$ cat src/rtl/daq_rx_06.sv
// ALCT DAQ word-stream receiver: frames the 19-bit daqp stream, checks header, CRC-22,
// word count and trailer, and emits decoded header fields, LCT words and raw wire-group words.
module daq_rx_06 #(
  parameter int CONFIG_WORDS = 80,
  parameter int MAX_LCT_BINS = 15,
  parameter int MAX_RAW_BINS = 31
) (
  input  logic        clk,
  input  logic        hard_rst,
  input  logic [18:0] daqp,
  output logic [11:0] hdr_bxn,
  output logic [11:0] hdr_l1a_cnt,
  output logic [11:0] hdr_rd_cnt,
  output logic [3:0]  lct_bins,
  output logic [4:0]  raw_bins,
  output logic        lct_valid,
  output logic [11:0] lct_word,
  output logic        lct_first,
  output logic        raw_valid,
  output logic [4:0]  raw_tbin,
  output logic [2:0]  raw_layer,
  output logic [2:0]  raw_wg,
  output logic [11:0] raw_data,
  output logic        frame_done,
  output logic        frame_ok,
  output logic [3:0]  err_code,
  output logic [15:0] frame_cnt,
  output logic [15:0] err_cnt
);

  typedef enum logic [2:0] {S_IDLE, S_HDR, S_CFG, S_LCT, S_PAD, S_RAW, S_FILL, S_TRL} state_t;

  // CRC-22, polynomial x^22+x+1, data shifted in MSB first
  function automatic logic [21:0] crc22_step(input logic [21:0] c, input logic [15:0] d);
    logic [21:0] r;
    logic        fb;
    r = c;
    for (int i = 15; i >= 0; i--) begin
      fb = r[21] ^ d[i];
      r  = {r[20:0], 1'b0} ^ {20'd0, fb, fb};
    end
    return r;
  endfunction

  function automatic state_t sec_after(input logic cfg, input logic [3:0] lb, input logic [4:0] rb);
    if (cfg)            return S_CFG;
    else if (lb == 4'd1) return S_PAD;
    else if (lb != 4'd0) return S_LCT;
    else if (rb != 5'd0) return S_RAW;
    else                 return S_FILL;
  endfunction

  state_t      state_q;
  logic [6:0]  cnt_q;
  logic        cfg_q;
  logic [4:0]  tbin_q;
  logic [2:0]  layer_q;
  logic [2:0]  wg_q;
  logic [21:0] crc_q;
  logic [10:0] wcnt_q;

  logic [21:0] crc_d;
  logic [3:0]  err_d;
  logic [6:0]  lct_last;
  logic        last_tbin, is_tsup, is_lsup, layer_end, tbin_end, bins_bad;

  assign crc_d     = crc22_step(crc_q, daqp[15:0]);
  assign lct_last  = {2'b00, lct_bins - 4'd1, 1'b0} - 7'd1;
  assign last_tbin = (tbin_q == raw_bins - 5'd1);
  assign is_tsup   = (wg_q == 3'd0) && (daqp == 19'h02000);
  assign is_lsup   = (wg_q == 3'd0) && (daqp == 19'h01000);
  assign layer_end = is_lsup || (wg_q == 3'd7);
  assign tbin_end  = is_tsup || (layer_end && layer_q == 3'd5);
  assign bins_bad  = (32'(daqp[8:5]) > MAX_LCT_BINS) || (32'(daqp[4:0]) > MAX_RAW_BINS);

  // Error detected on the current word, highest-priority code only
  always_comb begin
    err_d = 4'd0;
    if (state_q != S_IDLE) begin
      if (daqp[18]) err_d = 4'd2;
      else begin
        case (state_q)
          S_HDR: begin
            if (cnt_q <= 7'd3 && daqp[15:12] != 4'hD)     err_d = 4'd1;
            else if (cnt_q == 7'd7 && daqp[14:9] != 6'h5)  err_d = 4'd1;
            else if (cnt_q == 7'd7 && bins_bad)            err_d = 4'd3;
          end
          S_PAD:  if (daqp[17:0] != 18'd0) err_d = 4'd4;
          S_FILL: if (daqp != 19'h03000 && (daqp != 19'h0DE0D || wcnt_q[1:0] != 2'd0)) err_d = 4'd6;
          S_TRL: begin
            if (cnt_q == 7'd0 && daqp[10:0] != crc_q[10:0])       err_d = 4'd5;
            else if (cnt_q == 7'd1 && daqp[10:0] != crc_q[21:11]) err_d = 4'd5;
            else if (cnt_q == 7'd2 && daqp[18:11] != 8'b00111010) err_d = 4'd4;
            else if (cnt_q == 7'd2 && daqp[10:0] != wcnt_q + 11'd1) err_d = 4'd6;
          end
          default: ;
        endcase
      end
    end
  end

  always_ff @(posedge clk or negedge hard_rst) begin
    if (!hard_rst) begin
      state_q <= S_IDLE;  cnt_q <= '0;  cfg_q <= 1'b0;
      tbin_q <= '0;  layer_q <= '0;  wg_q <= '0;  crc_q <= '0;  wcnt_q <= '0;
      hdr_bxn <= '0;  hdr_l1a_cnt <= '0;  hdr_rd_cnt <= '0;  lct_bins <= '0;  raw_bins <= '0;
      lct_valid <= 1'b0;  lct_word <= '0;  lct_first <= 1'b0;
      raw_valid <= 1'b0;  raw_tbin <= '0;  raw_layer <= '0;  raw_wg <= '0;  raw_data <= '0;
      frame_done <= 1'b0;  frame_ok <= 1'b0;  err_code <= '0;  frame_cnt <= '0;  err_cnt <= '0;
    end else begin
      lct_valid  <= 1'b0;
      raw_valid  <= 1'b0;
      frame_done <= 1'b0;
      if (state_q == S_IDLE) begin
        if (!daqp[18] && daqp[15:0] == 16'hDB0A) begin
          state_q  <= S_HDR;
          cnt_q    <= 7'd1;
          crc_q    <= crc22_step(22'd0, daqp[15:0]);
          wcnt_q   <= 11'd1;
          err_code <= 4'd0;
          cfg_q    <= 1'b0;
          tbin_q   <= '0;
          layer_q  <= '0;
          wg_q     <= '0;
        end
      end else if (daqp[18]) begin
        // Idle inside a frame aborts it at once
        state_q    <= S_IDLE;
        frame_done <= 1'b1;
        frame_ok   <= 1'b0;
        if (err_code == 4'd0) err_code <= 4'd2;
        if (err_cnt != 16'hFFFF) err_cnt <= err_cnt + 16'd1;
      end else begin
        wcnt_q <= wcnt_q + 11'd1;
        if (err_code == 4'd0 && err_d != 4'd0) err_code <= err_d;
        if (state_q != S_TRL) crc_q <= crc_d;
        case (state_q)
          S_HDR: begin
            cnt_q <= cnt_q + 7'd1;
            case (cnt_q)
              7'd1: hdr_bxn     <= daqp[11:0];
              7'd2: hdr_l1a_cnt <= daqp[11:0];
              7'd3: hdr_rd_cnt  <= daqp[11:0];
              7'd4: cfg_q       <= daqp[14];
              7'd7: begin
                lct_bins <= daqp[8:5];
                raw_bins <= daqp[4:0];
                cnt_q    <= '0;
                state_q  <= sec_after(cfg_q, daqp[8:5], daqp[4:0]);
              end
              default: ;
            endcase
          end
          S_CFG: begin
            if (cnt_q == 7'(CONFIG_WORDS - 1)) begin
              cnt_q   <= '0;
              state_q <= sec_after(1'b0, lct_bins, raw_bins);
            end else cnt_q <= cnt_q + 7'd1;
          end
          S_LCT: begin
            lct_valid <= 1'b1;
            lct_word  <= daqp[11:0];
            lct_first <= ~cnt_q[0];
            if (cnt_q == lct_last) begin
              cnt_q   <= '0;
              state_q <= S_PAD;
            end else cnt_q <= cnt_q + 7'd1;
          end
          S_PAD: begin
            if (cnt_q == 7'd1) begin
              cnt_q   <= '0;
              state_q <= (raw_bins != 5'd0) ? S_RAW : S_FILL;
            end else cnt_q <= cnt_q + 7'd1;
          end
          S_RAW: begin
            if (!is_tsup) begin
              raw_valid <= 1'b1;
              raw_tbin  <= tbin_q;
              raw_layer <= layer_q;
              raw_wg    <= is_lsup ? 3'd0 : wg_q;
              raw_data  <= is_lsup ? 12'd0 : daqp[11:0];
            end
            if (tbin_end) begin
              wg_q    <= '0;
              layer_q <= '0;
              if (last_tbin) state_q <= S_FILL;
              else           tbin_q  <= tbin_q + 5'd1;
            end else if (layer_end) begin
              wg_q    <= '0;
              layer_q <= layer_q + 3'd1;
            end else wg_q <= wg_q + 3'd1;
          end
          S_FILL: begin
            // First non-filler word is taken as trailer word T0
            if (daqp != 19'h03000) begin
              cnt_q   <= '0;
              state_q <= S_TRL;
            end
          end
          S_TRL: begin
            if (cnt_q == 7'd2) begin
              state_q    <= S_IDLE;
              cnt_q      <= '0;
              frame_done <= 1'b1;
              frame_ok   <= (err_code == 4'd0) && (err_d == 4'd0);
              if (err_code == 4'd0 && err_d == 4'd0) begin
                if (frame_cnt != 16'hFFFF) frame_cnt <= frame_cnt + 16'd1;
              end else if (err_cnt != 16'hFFFF) err_cnt <= err_cnt + 16'd1;
            end else cnt_q <= cnt_q + 7'd1;
          end
          default: state_q <= S_IDLE;
        endcase
      end
    end
  end

endmodule

$ cat config.mk
export PLATFORM = asap7
export DESIGN_NAME = daq_rx_06
export DESIGN_NICKNAME = d
export VERILOG_FILES = /design/src/rtl/daq_rx_06.sv
export SDC_FILE = /design/constraint.sdc
export NUM_CORES = 1
export LEC_CHECK = 0
export ABC_CLOCK_PERIOD_IN_PS = 630
export BUFFER_PORTS_ARGS = -buffer_cell BUFx3_ASAP7_75t_R
export CORE_MARGIN = 0.75
export CORE_UTILIZATION = 40
export CORNER = TC
export CTS_BUF_LIST = BUFx4_ASAP7_75t_R
export DETAILED_ROUTE_END_ITERATION = 12
export PLACE_DENSITY_LB_ADDON = 0.05
export SETUP_SLACK_MARGIN = 40.0
export SYNTH_ARGS = -nofsm -noshare
export SYNTH_HDL_FRONTEND = slang
export SYNTH_SLANG_ARGS = --single-unit
$ cat constraint.sdc
# times in ps, capacitances in fF
create_clock -name clk -period 630 [get_ports clk]
set_clock_uncertainty 20 [all_clocks]
set_input_delay 126 -clock clk [delete_from_list [all_inputs] [get_ports clk]]
set_output_delay 126 -clock clk [all_outputs]
set_load 1 [all_outputs]
$ cat asap7_excerpts/config.mk
# Excerpt of asap7/config.mk
# The design's config.mk overrides what is set with ?=.
export DONT_USE_CELLS          = *x1p*_ASAP7* *xp*_ASAP7*
export DONT_USE_CELLS          += SDF* ICG*
export IO_PLACER_H             ?= M4
export IO_PLACER_V             ?= M5
export MIN_ROUTING_LAYER       ?= M2
export MIN_CLK_ROUTING_LAYER   ?= M4
export MAX_ROUTING_LAYER       ?= M7
$ cat asap7_excerpts/tech.lef
# Excerpt of asap7/lef/asap7_tech_1x_201209.lef
LAYER M1
  TYPE ROUTING ;
  DIRECTION VERTICAL ;
  PITCH 0.036 ;
  WIDTH 0.018 ;
END M1
LAYER M2
  TYPE ROUTING ;
  DIRECTION HORIZONTAL ;
  WIDTH 0.018 ;
  PITCH 0.045 0.036 ;
END M2
LAYER M3
  TYPE ROUTING ;
  DIRECTION VERTICAL ;
  PITCH 0.036 ;
  WIDTH 0.018 ;
END M3
LAYER M4
  TYPE ROUTING ;
  DIRECTION HORIZONTAL ;
  PITCH 0.048 ;
  WIDTH 0.024 ;
END M4
LAYER M5
  TYPE ROUTING ;
  DIRECTION VERTICAL ;
  PITCH 0.048 ;
  WIDTH 0.024 ;
END M5
LAYER M6
  TYPE ROUTING ;
  DIRECTION HORIZONTAL ;
  PITCH 0.064 ;
  WIDTH 0.032 ;
END M6
LAYER M7
  TYPE ROUTING ;
  DIRECTION VERTICAL ;
  PITCH 0.064 ;
  WIDTH 0.032 ;
  TYPE ROUTING ;
  DIRECTION VERTICAL ;
END M7
# Excerpt of asap7/lef/asap7sc7p5t_28_R_1x_220121a.lef
SITE asap7sc7p5t
  CLASS CORE ;
  SIZE 0.054 BY 0.270 ;
END asap7sc7p5t
$ cat asap7_excerpts/setRC.tcl
# Excerpt of asap7/setRC.tcl
# kohm/um and fF/um, for estimates until the routed wires are extracted.
set_layer_rc -layer M2 -resistance 4.62311E-02 -capacitance 1.84542E-01
set_layer_rc -layer M3 -resistance 3.63251E-02 -capacitance 1.53955E-01
set_layer_rc -layer M4 -resistance 2.03083E-02 -capacitance 1.89434E-01
set_layer_rc -layer M5 -resistance 1.93005E-02 -capacitance 1.71593E-01
set_layer_rc -layer M6 -resistance 1.18619E-02 -capacitance 1.76146E-01
set_layer_rc -layer M7 -resistance 1.25311E-02 -capacitance 1.47030E-01
set_wire_rc -signal -resistance 3.23151E-02 -capacitance 1.73323E-01
set_wire_rc -clock -resistance 5.13971E-02 -capacitance 1.44549E-01
$ cat asap7_excerpts/cells.lib
/* Excerpt of the cell library that the flow read, with its values unchanged. Cells: for some kinds
   of gate, the type with the most total area after synthesis. It also covers part of the worst
   setup path after layout. Some of that path's arcs have their delay table, with only the index
   points near the path's slews and loads. Of an arc's conditions, only those that set its delay on
   the path are kept. All files have the units and conditions of the first. Everything else is left
   out. */
/* asap7/lib/NLDM/asap7sc7p5t_AO_RVT_TT_nldm_211120.lib.gz */
library (asap7sc7p5t_AO_RVT_TT_nldm_211120) {
  delay_model : table_lookup;
  capacitive_load_unit (1,ff);
  leakage_power_unit : "1pW";
  time_unit : "1ps";
  voltage_unit : "1V";
  nom_temperature : 25;
  nom_voltage : 0.7;
  operating_conditions (PVT_0P7V_25C) {
    process : 1;
    temperature : 25;
    voltage : 0.7;
  }
  lu_table_template (delay_template_7x7_x1) {
    variable_1 : input_net_transition;
    variable_2 : total_output_net_capacitance;
  }
  cell (AO21x1_ASAP7_75t_R) {
    area : 0.08748;
    leakage_power () {
      value : 121.333;
    }
    pin (Y) {
      direction : output;
      function : "(A1 * A2) + (B)";
      timing () {
        related_pin : "A2";
        timing_sense : positive_unate;
        timing_type : combinational;
        cell_fall (delay_template_7x7_x1) {
          index_1 ("10, 20, 40");
          index_2 ("0.72, 1.44");
          values ( \
            "20.3209, 23.341", \
            "23.3386, 26.3504", \
            "28.2761, 31.4172" \
          );
        }
      }
    }
    pin (A1) {
      direction : input;
      capacitance : 0.556025;
    }
    pin (A2) {
      direction : input;
      capacitance : 0.57002;
    }
    pin (B) {
      direction : input;
      capacitance : 0.570737;
    }
  }
}
/* asap7/lib/NLDM/asap7sc7p5t_SEQ_RVT_TT_nldm_220123.lib */
library (asap7sc7p5t_SEQ_RVT_TT_nldm_220123) {
  lu_table_template (delay_template_7x7) {
    variable_1 : input_net_transition;
    variable_2 : total_output_net_capacitance;
  }
  cell (DFFASRHQNx1_ASAP7_75t_R) {
    area : 0.37908;
    leakage_power () {
      value : 288.555;
    }
    pin (QN) {
      direction : output;
      function : "IQN";
      timing () {
        related_pin : "CLK";
        timing_sense : non_unate;
        timing_type : rising_edge;
        cell_fall (delay_template_7x7) {
          index_1 ("20, 40, 80");
          index_2 ("2.88, 5.76, 11.52");
          values ( \
            "72.3062, 85.7377, 107.359", \
            "77.9739, 91.4094, 113.046", \
            "86.1947, 99.6339, 121.274" \
          );
        }
      }
    }
    pin (CLK) {
      direction : input;
      capacitance : 0.462899;
    }
    pin (D) {
      direction : input;
      capacitance : 0.561679;
    }
    pin (RESETN) {
      direction : input;
      capacitance : 0.73979;
    }
    pin (SETN) {
      direction : input;
      capacitance : 1.07945;
    }
    ff (IQN,IQNN) {
      clear : "!SETN";
      clocked_on : "CLK";
      next_state : "!D";
      preset : "!RESETN";
    }
  }
}
/* asap7/lib/NLDM/asap7sc7p5t_SIMPLE_RVT_TT_nldm_211120.lib.gz */
library (asap7sc7p5t_SIMPLE_RVT_TT_nldm_211120) {
  lu_table_template (delay_template_7x7_x1) {
    variable_1 : input_net_transition;
    variable_2 : total_output_net_capacitance;
  }
  cell (AND5x1_ASAP7_75t_R) {
    area : 0.11664;
    pin (Y) {
      direction : output;
      function : "(A * B * C * D * E)";
      timing () {
        related_pin : "C";
        timing_sense : positive_unate;
        timing_type : combinational;
        cell_rise (delay_template_7x7_x1) {
          index_1 ("40, 80, 160, 320");
          index_2 ("5.76, 11.52");
          values ( \
            "65.6967, 89.2544", \
            "71.9429, 95.6734", \
            "81.0108, 104.961", \
            "93.1115, 117.179" \
          );
        }
      }
    }
    pin (A) {
      direction : input;
      capacitance : 0.515454;
    }
    pin (B) {
      direction : input;
      capacitance : 0.467662;
    }
    pin (C) {
      direction : input;
      capacitance : 0.466734;
    }
    pin (D) {
      direction : input;
      capacitance : 0.468173;
    }
    pin (E) {
      direction : input;
      capacitance : 0.505024;
    }
  }
  cell (NAND2x1_ASAP7_75t_R) {
    area : 0.08748;
    pin (Y) {
      direction : output;
      function : "(!A) + (!B)";
      timing () {
        related_pin : "A";
        timing_sense : negative_unate;
        timing_type : combinational;
        cell_rise (delay_template_7x7_x1) {
          index_1 ("20, 40, 80");
          index_2 ("11.52, 23.04");
          values ( \
            "58.8838, 104.254", \
            "66.2966, 111.945", \
            "81.6269, 126.7" \
          );
        }
      }
    }
    pin (A) {
      direction : input;
      capacitance : 0.990183;
    }
    pin (B) {
      direction : input;
      capacitance : 0.990331;
    }
  }
  cell (XNOR2x2_ASAP7_75t_R) {
    area : 0.16038;
    leakage_power () {
      value : 236.537;
    }
    pin (Y) {
      direction : output;
      function : "(A * B) + (!A * !B)";
      timing () {
        related_pin : "B";
        timing_sense : positive_unate;
        timing_type : combinational;
        when : "A";
        cell_rise (delay_template_7x7_x1) {
          index_1 ("20, 40");
          index_2 ("1.44, 2.88, 5.76");
          values ( \
            "27.1661, 30.9165, 37.3785", \
            "33.0188, 36.8211, 43.2759" \
          );
        }
      }
    }
    pin (A) {
      direction : input;
      capacitance : 0.972655;
    }
    pin (B) {
      direction : input;
      capacitance : 0.940348;
    }
  }
}
; Word-level counts from Yosys, hierarchy flattened
; Cells that the tools add are included.
[word_totals]
register_bits = 176
in_bits = 21
output_inout_bits = 121
[op_classes]
addsub = 10
magnitude_cmp = 1
n_eq_ne = 47
n_mux = 95
n_bitwise = 65
reduce_logical = 58
[op_table]
columns = op, count
row1 = $xor A22 B2 Y22, 16
row2 = $mux W3, 36
row3 = $mux W22, 4
row4 = $mux W16, 5
row5 = $mux W7, 9
row6 = $pmux W7 S6, 1
row7 = $ne A4 B4 Y1 const B, 9
row8 = $reduce_and A4 Y1, 9
row9 = $mux W11, 3
row10 = $ne A11 B11 Y1, 3
row11 = $add A16 B1 Y16 const B, 2
row12 = $ne A16 B16 Y1 const B, 2
row13 = $mux W5, 6
row14 = $mux W1, 21
row15 = $pmux W3 S7, 1
row16 = $mux W4, 5
row17 = $eq A19 B13 Y1 const B, 1
row18 = $eq A19 B14 Y1 const B, 1
row19 = $ne A19 B14 Y1 const B, 1
row20 = $ne A19 B16 Y1 const B, 1
row21 = $eq A3 B3 Y1 const B, 6
row22 = $reduce_bool A18 Y1, 1
row23 = $xor A17 B2 Y17, 1
row24 = $eq A16 B16 Y1 const B, 1
row25 = 59 further kinds, 131

; Depth between registers and ports, before layout
[depth]
ltp_word = 35
mapped_depth = 12

; Worst setup path after synthesis
; OpenSTA, ideal clock, no wires.
[synth_timing]
path_type = input-to-reg
startpoint = input daqp[2]
endpoint = register frame_cnt[5]
setup_ps = 28.1
arrival_time_ps = 464.9
required_time_ps = 581.9
path_slack_ps = 116.9
cell_stages = 10
path_buffers = 1
path_cell_list = BUFx3 OR4x1 OR4x1 OR5x1 AND3x2 NOR2x2 AND5x2 AND5x2 AND4x1 XNOR2x1
[synth_via]
elab_chain_len = 12
word_cells_on_any_way = 23
cone_classes = 5 x eq/ne / 9 x mux / 9 x reduce/logical
[synth_rtl]
columns = item, line_no
row1 = "start, declared", 10  ; input logic [18:0] daqp,
row2 = $ne A11 B11 Y1, 94  ; else if (cnt_q == 7'd2 && daqp[10:0] != wcnt_q + 11'd1) err_d = 4'd6;
row3 = $logic_and A1 B1 Y1, 94
row4 = $mux W3, 94
row5 = $mux W3, 93  ; else if (cnt_q == 7'd2 && daqp[18:11] != 8'b00111010) err_d = 4'd4;
row6 = $mux W3, 92  ; else if (cnt_q == 7'd1 && daqp[10:0] != crc_q[21:11]) err_d = 4'd5;
row7 = $mux W3, 91  ; if (cnt_q == 7'd0 && daqp[10:0] != crc_q[10:0]) err_d = 4'd5;
row8 = $pmux W3 S4 *, 82  ; case (state_q)
row9 = $mux W3 *, 80  ; if (daqp[18]) err_d = 4'd2;
row10 = $mux W3 *, 79  ; if (state_q != S_IDLE) begin
row11 = $logic_not A4 Y1 *, 206  ; if (err_code == 4'd0 && err_d == 4'd0) begin
row12 = $logic_and A1 B1 Y1 *, 206
row13 = $reduce_and A6 Y1 (no source line) *, n/a
row14 = "end signal, assigned", 207  ; if (frame_cnt != 16'hFFFF) frame_cnt <= frame_cnt + 16'd1;
row15 = "end, declared", 27  ; output logic [15:0] frame_cnt,
; Every way passes the cells marked *; elsewhere a longest branch is shown, timed or not.
; A chain may end at the register's enable or synchronous reset.

; Worst setup path after layout
[layout_timing]
startpoint = register wcnt_q[2]
endpoint = register err_cnt[3]
[layout_via]
elab_chain_len = 14
[layout_rtl]
columns = item, line_no
row1 = "start, declared", 60  ; logic [10:0] wcnt_q;
row2 = "start signal, assigned", 134  ; wcnt_q <= wcnt_q + 11'd1;
row3 = $add A11 B1 Y11, 94
row4 = $ne A11 B11 Y1, 94
row5 = $logic_and A1 B1 Y1, 94
row6 = $mux W3, 94
row7 = $mux W3, 93
row8 = $mux W3, 92
row9 = $mux W3, 91
row10 = $pmux W3 S4, 82
row11 = $mux W3, 80
row12 = $mux W3, 79
row13 = $logic_not A4 Y1, 206
row14 = $logic_and A1 B1 Y1, 206
row15 = $ne A2 B2 Y1 (no source line), n/a
row16 = $reduce_and A4 Y1 (no source line), n/a
row17 = "end signal, assigned", 132  ; if (err_cnt != 16'hFFFF) err_cnt <= err_cnt + 16'd1;
row18 = "end signal, assigned", 208  ; end else if (err_cnt != 16'hFFFF) err_cnt <= err_cnt + 16'd1;
row19 = "end, declared", 28  ; output logic [15:0] err_cnt
; No other way between the ends.

; Cells and area after synthesis, for the excerpt's cell types
[synth_cell_usage]
columns = cell_type, count, total_area_um2
row1 = DFFASRHQNx1, 175, 66.339
row2 = XNOR2x2, 82, 13.151
row3 = AO21x1, 123, 10.760
row4 = NAND2x1, 50, 4.374
row5 = AND5x1, 5, 0.583
row6 = other types (38), 681, 58.670
row7 = total, 1116, 153.877

; Worst setup path after layout, arc by arc
; Extracted parasitics: loads include the wires, and delays are computed at the effective capacitance, not at the whole load.
[layout_path_start]
path_type = reg-to-reg
launch_clk_at_ps = 81.7
[layout_arcs]
columns = cell_type, pins, edges, wire_delay_in_ps, input_transition_ps, fanout, output_load_fF, arc_delay_ps
row1 = DFFASRHQNx1, CLK to QN, rise to fall, 0.0, 29.0, 5, 4.77, 83.3
row2 = OR4x1, C to Y, fall to fall, 0.7, 53.5, 12, 11.27, 84.2
row3 = NOR3x1, B to Y, fall to rise, 3.2, 89.9, 4, 3.02, 37.3
row4 = XNOR2x2, B to Y, rise to fall, 0.2, 46.0, 1, 0.71, 41.2
row5 = AO21x1, A2 to Y, fall to fall, 0.1, 10.1, 1, 0.60, 19.8
row6 = AO32x1, B1 to Y, fall to fall, 0.0, 9.7, 2, 2.86, 38.1
row7 = AO31x2, A1 to Y, fall to fall, 0.9, 26.9, 5, 5.14, 30.0
row8 = NAND2x1, A to Y, fall to rise, 0.5, 23.0, 21, 15.51, 72.8
row9 = AND5x1, C to Y, rise to rise, 6.1, 152.9, 1, 1.09, 60.8
row10 = XNOR2x2, B to Y, rise to rise, 0.1, 21.6, 1, 0.61, 25.5
[layout_path_end]
arrival_time_ps = 586.6
required_time_ps = 672.4
path_slack_ps = 85.9

==> metrics <==
status=completed; # IOs=142; row count=72; crit path DAT=587 ps; worst slew pin tran=227 ps; startpoint types=register; compound-gate portion of the synthesized area=14.4%; DRT iter0 DRCs=326; xor/xnor share of the synthesized area=12.0%; Die W=21.1 microns; Cell variety after synth=43; htree depth=4; # clock sinks=175; Setup Buffers After CTS=0; GRT overflow=0; Max FO, Critical Path=21; Crit. End Element=register; worst-skew pair later-pin latency=82 ps; power per cell area=9710 mW/mm^2; CP max-delay cell=OR4x1; fraction of layout cells with a size suffix above 1=between 20% and 30%; critical path type=reg -> reg; Worst slew margin=29.1%; WL/cell=2.25 microns; Via density=approximately 7; crit-path max cell delay=roughly 84 ps; Seq cells post-synth=175; DIE AREA=~450 sq um; Residual DRC=0; Peak Freq=approximately 1.8 GHz; cells along the critical path=OR4x1 > NOR3x1 > XNOR2x2 > AO21x1 > AO32x1 > AO31x2 > NAND2x1 > AND5x1 > XNOR2x2; Final period util=86.4%; endpoints failing hold=0; Initial Util=40.4%; Syn Std Cell Area=approximately 150 sq um; Post-Route WL=3.51 mm; CTS tree=done; Hold-fix buffers, CTS=0; largest family of logic cells by synthesized area=simple AND/OR/NAND/NOR gates; final setup fails=0; leak pwr=124 nW; Worst Hold Class=in -> async; first-pass GRT wire length=around 5.4 mm; max cap viols=0; post-route cell area=177 sq um; Crit path buffers/inverters=0; largest net degree at the start of global routing=86; Adder-Cell Fraction of Synth Area=0%; area of placed instances=roughly 170 sq um; total CTS buffers=17; number of routed nets with antenna violations=0; final worst path period need=544 ps; terminus of the critical flop-to-flop path=err_cnt[3]; diode count=0; CP most frequent cell=XNOR2x2; max-slew violation count=0; RSZ-0062 raised after global routing=no; clock transition at the registers of the reported paths=between 20 and 30 ps; synthesized-area fraction occupied by and/or/nand/nor cells=around 22%; TNS Setup=0 ps; CTS resizes=0; register area share after synthesis=43.1%; clock root buffer=BUFx4; DP HPWL=2.47 mm; Min Hold Slack=roughly 26 ps; Synth Warn #=1; Peak VDD IR=2.10 mV; Global Route Usage Sum=9.61%; Crit Reg-Reg Startpoint=wcnt_q[2]; vias=10.9k; Synth Instances=1116; r2r setup slk=86 ps; core area=between 300 and 400 sq um; vias in the first global route=9649; Post-synth ARST share=between 90% and 100%; final RePlAce weighted congestion=roughly 0.54; die height=21.1 microns; FF-to-FF path depth=9; # nets final=around 1.4k; ys flop type=DFFASRHQNx1; worst endpoint required time=672 ps; number of buffers inserted by port buffering=between 100 and 150; clk buf depth=2; Area growth syn-to-layout=15.2%; Avg Cell Area, Syn=0.138 sq um; DR pass1 iterations=3; cell family contributing the most delay on the critical path=simple AND/OR/NAND/NOR gates
## cell type report
class / instances / area [sq um]
Clock inverter: 12 / 0.904
Tap cell: 144 / 4.20
Fill cell: 2128 / 204
Timing Repair Buffer: 153 / 13.5
Multi-Input combinational cell: 703 / 75.1
Inverter: 174 / 7.61
Sequential cell: 175 / 66.3
Tie cell: 176 / 7.70
Clock buffer: 19 / 1.94
## worst max-delay path by stage
stage / end / depth (start not counted) / slack (ps) / from
2_1_floorplan: frame_cnt[5] / 10 / 117 / daqp[2]
3_3_place_gp: err_cnt[3] / 10 / 68 / daqp[6]
3_5_place_dp: err_cnt[3] / 10 / 65 / daqp[6]
4_1_cts: err_cnt[3] / 9 / 89 / wcnt_q[1]
5_1_grt: err_cnt[3] / 9 / 70 / wcnt_q[1]
6_report: err_cnt[3] / 9 / 86 / wcnt_q[2]
## metal layers
| metal | routed length [microns] | up-vias | share of wire [%] | track usage [%] |
|---|---|---|---|---|
| M3 | 1690 | 559 | 48 | 18.7 |
| M5 | 75 | 0 | 2.1 | 2.36 |
| M7 | 0 | - | 0 | 0 |
| M4 | 241 | 98 | 6.9 | 2.04 |
| M6 | 0 | 0 | 0 | 0 |
| M2 | 1500 | 6283 | 43 | 24.0 |
| M1 | - | 4003 | - | - |
## where the power goes
group	switching, mW	internal [mW]
Sequential	0.152	0.507
Clock	0.118	0.0613
Combinational	0.379	0.504
## cells by family (layout without fill, tap and decap cells)
logic type | Yosys count | after routing
AND/OR/NAND/NOR | 369 | 369
buffers and inverters | 236 | 358
AO/OA/AOI/OAI | 219 | 219
flip-flops | 175 | 175
XOR/XNOR | 115 | 115
other | 2 | 176
## through the flow
stage	util [%]	std cells	power [mW]	setup slack, ps
2_1_floorplan	-	1290	1.33	117
3_3_place_gp	45.8	1525	1.55	67.8
3_5_place_dp	45.8	1525	1.56	64.7
4_1_cts	46.5	1556	1.73	88.7
5_1_grt	46.5	1556	1.80	70.4
6_report	46.5	1556	1.72	85.9
## registers in the layout (all words and copies together) (netlist names), 7 cells and up
signal       count
cnt_q            7
raw_data        12
hdr_rd_cnt      12
wcnt_q          11
hdr_bxn         12
err_cnt         16
hdr_l1a_cnt     12
crc_q           22
lct_word        12
frame_cnt       16
## layout by cell type, fill, tap and decap left out, types with 40 or more instances in the layout
cell type    count
NOR2x1         106
XNOR2x2         82
AND3x1          41
TIEHIx1        175
NAND2x1         50
AO21x1         123
BUFx3          151
INVx1          174
OA21x2          40
OR3x1           46
DFFASRHQNx1    175
## cells in the mapped netlist, types with 3 or more instances
library cell / instances / area (sq um)
XNOR2x2: 82 / 13.2
AND5x1: 5 / 0.583
OR3x1: 46 / 4.02
OR5x1: 7 / 0.816
AND4x1: 28 / 2.86
AND5x2: 3 / 0.875
DFFASRHQNx1: 175 / 66.3
OA211x2: 8 / 0.933
NAND2x1: 50 / 4.37
INVx1: 174 / 7.61
AND2x2: 28 / 2.45
BUFx2: 54 / 3.94
OA21x2: 40 / 4.08
BUFx3: 6 / 0.525
AO21x1: 123 / 10.8
AOI21x1: 9 / 1.05
OAI21x1: 22 / 2.57
XOR2x2: 27 / 4.33
NOR2x1: 106 / 9.27
XNOR2x1: 6 / 1.05
AO32x1: 4 / 0.467
OR2x2: 23 / 2.01
OR4x1: 25 / 2.55
AND3x1: 41 / 3.59
(Power assumes the default switching activity.)
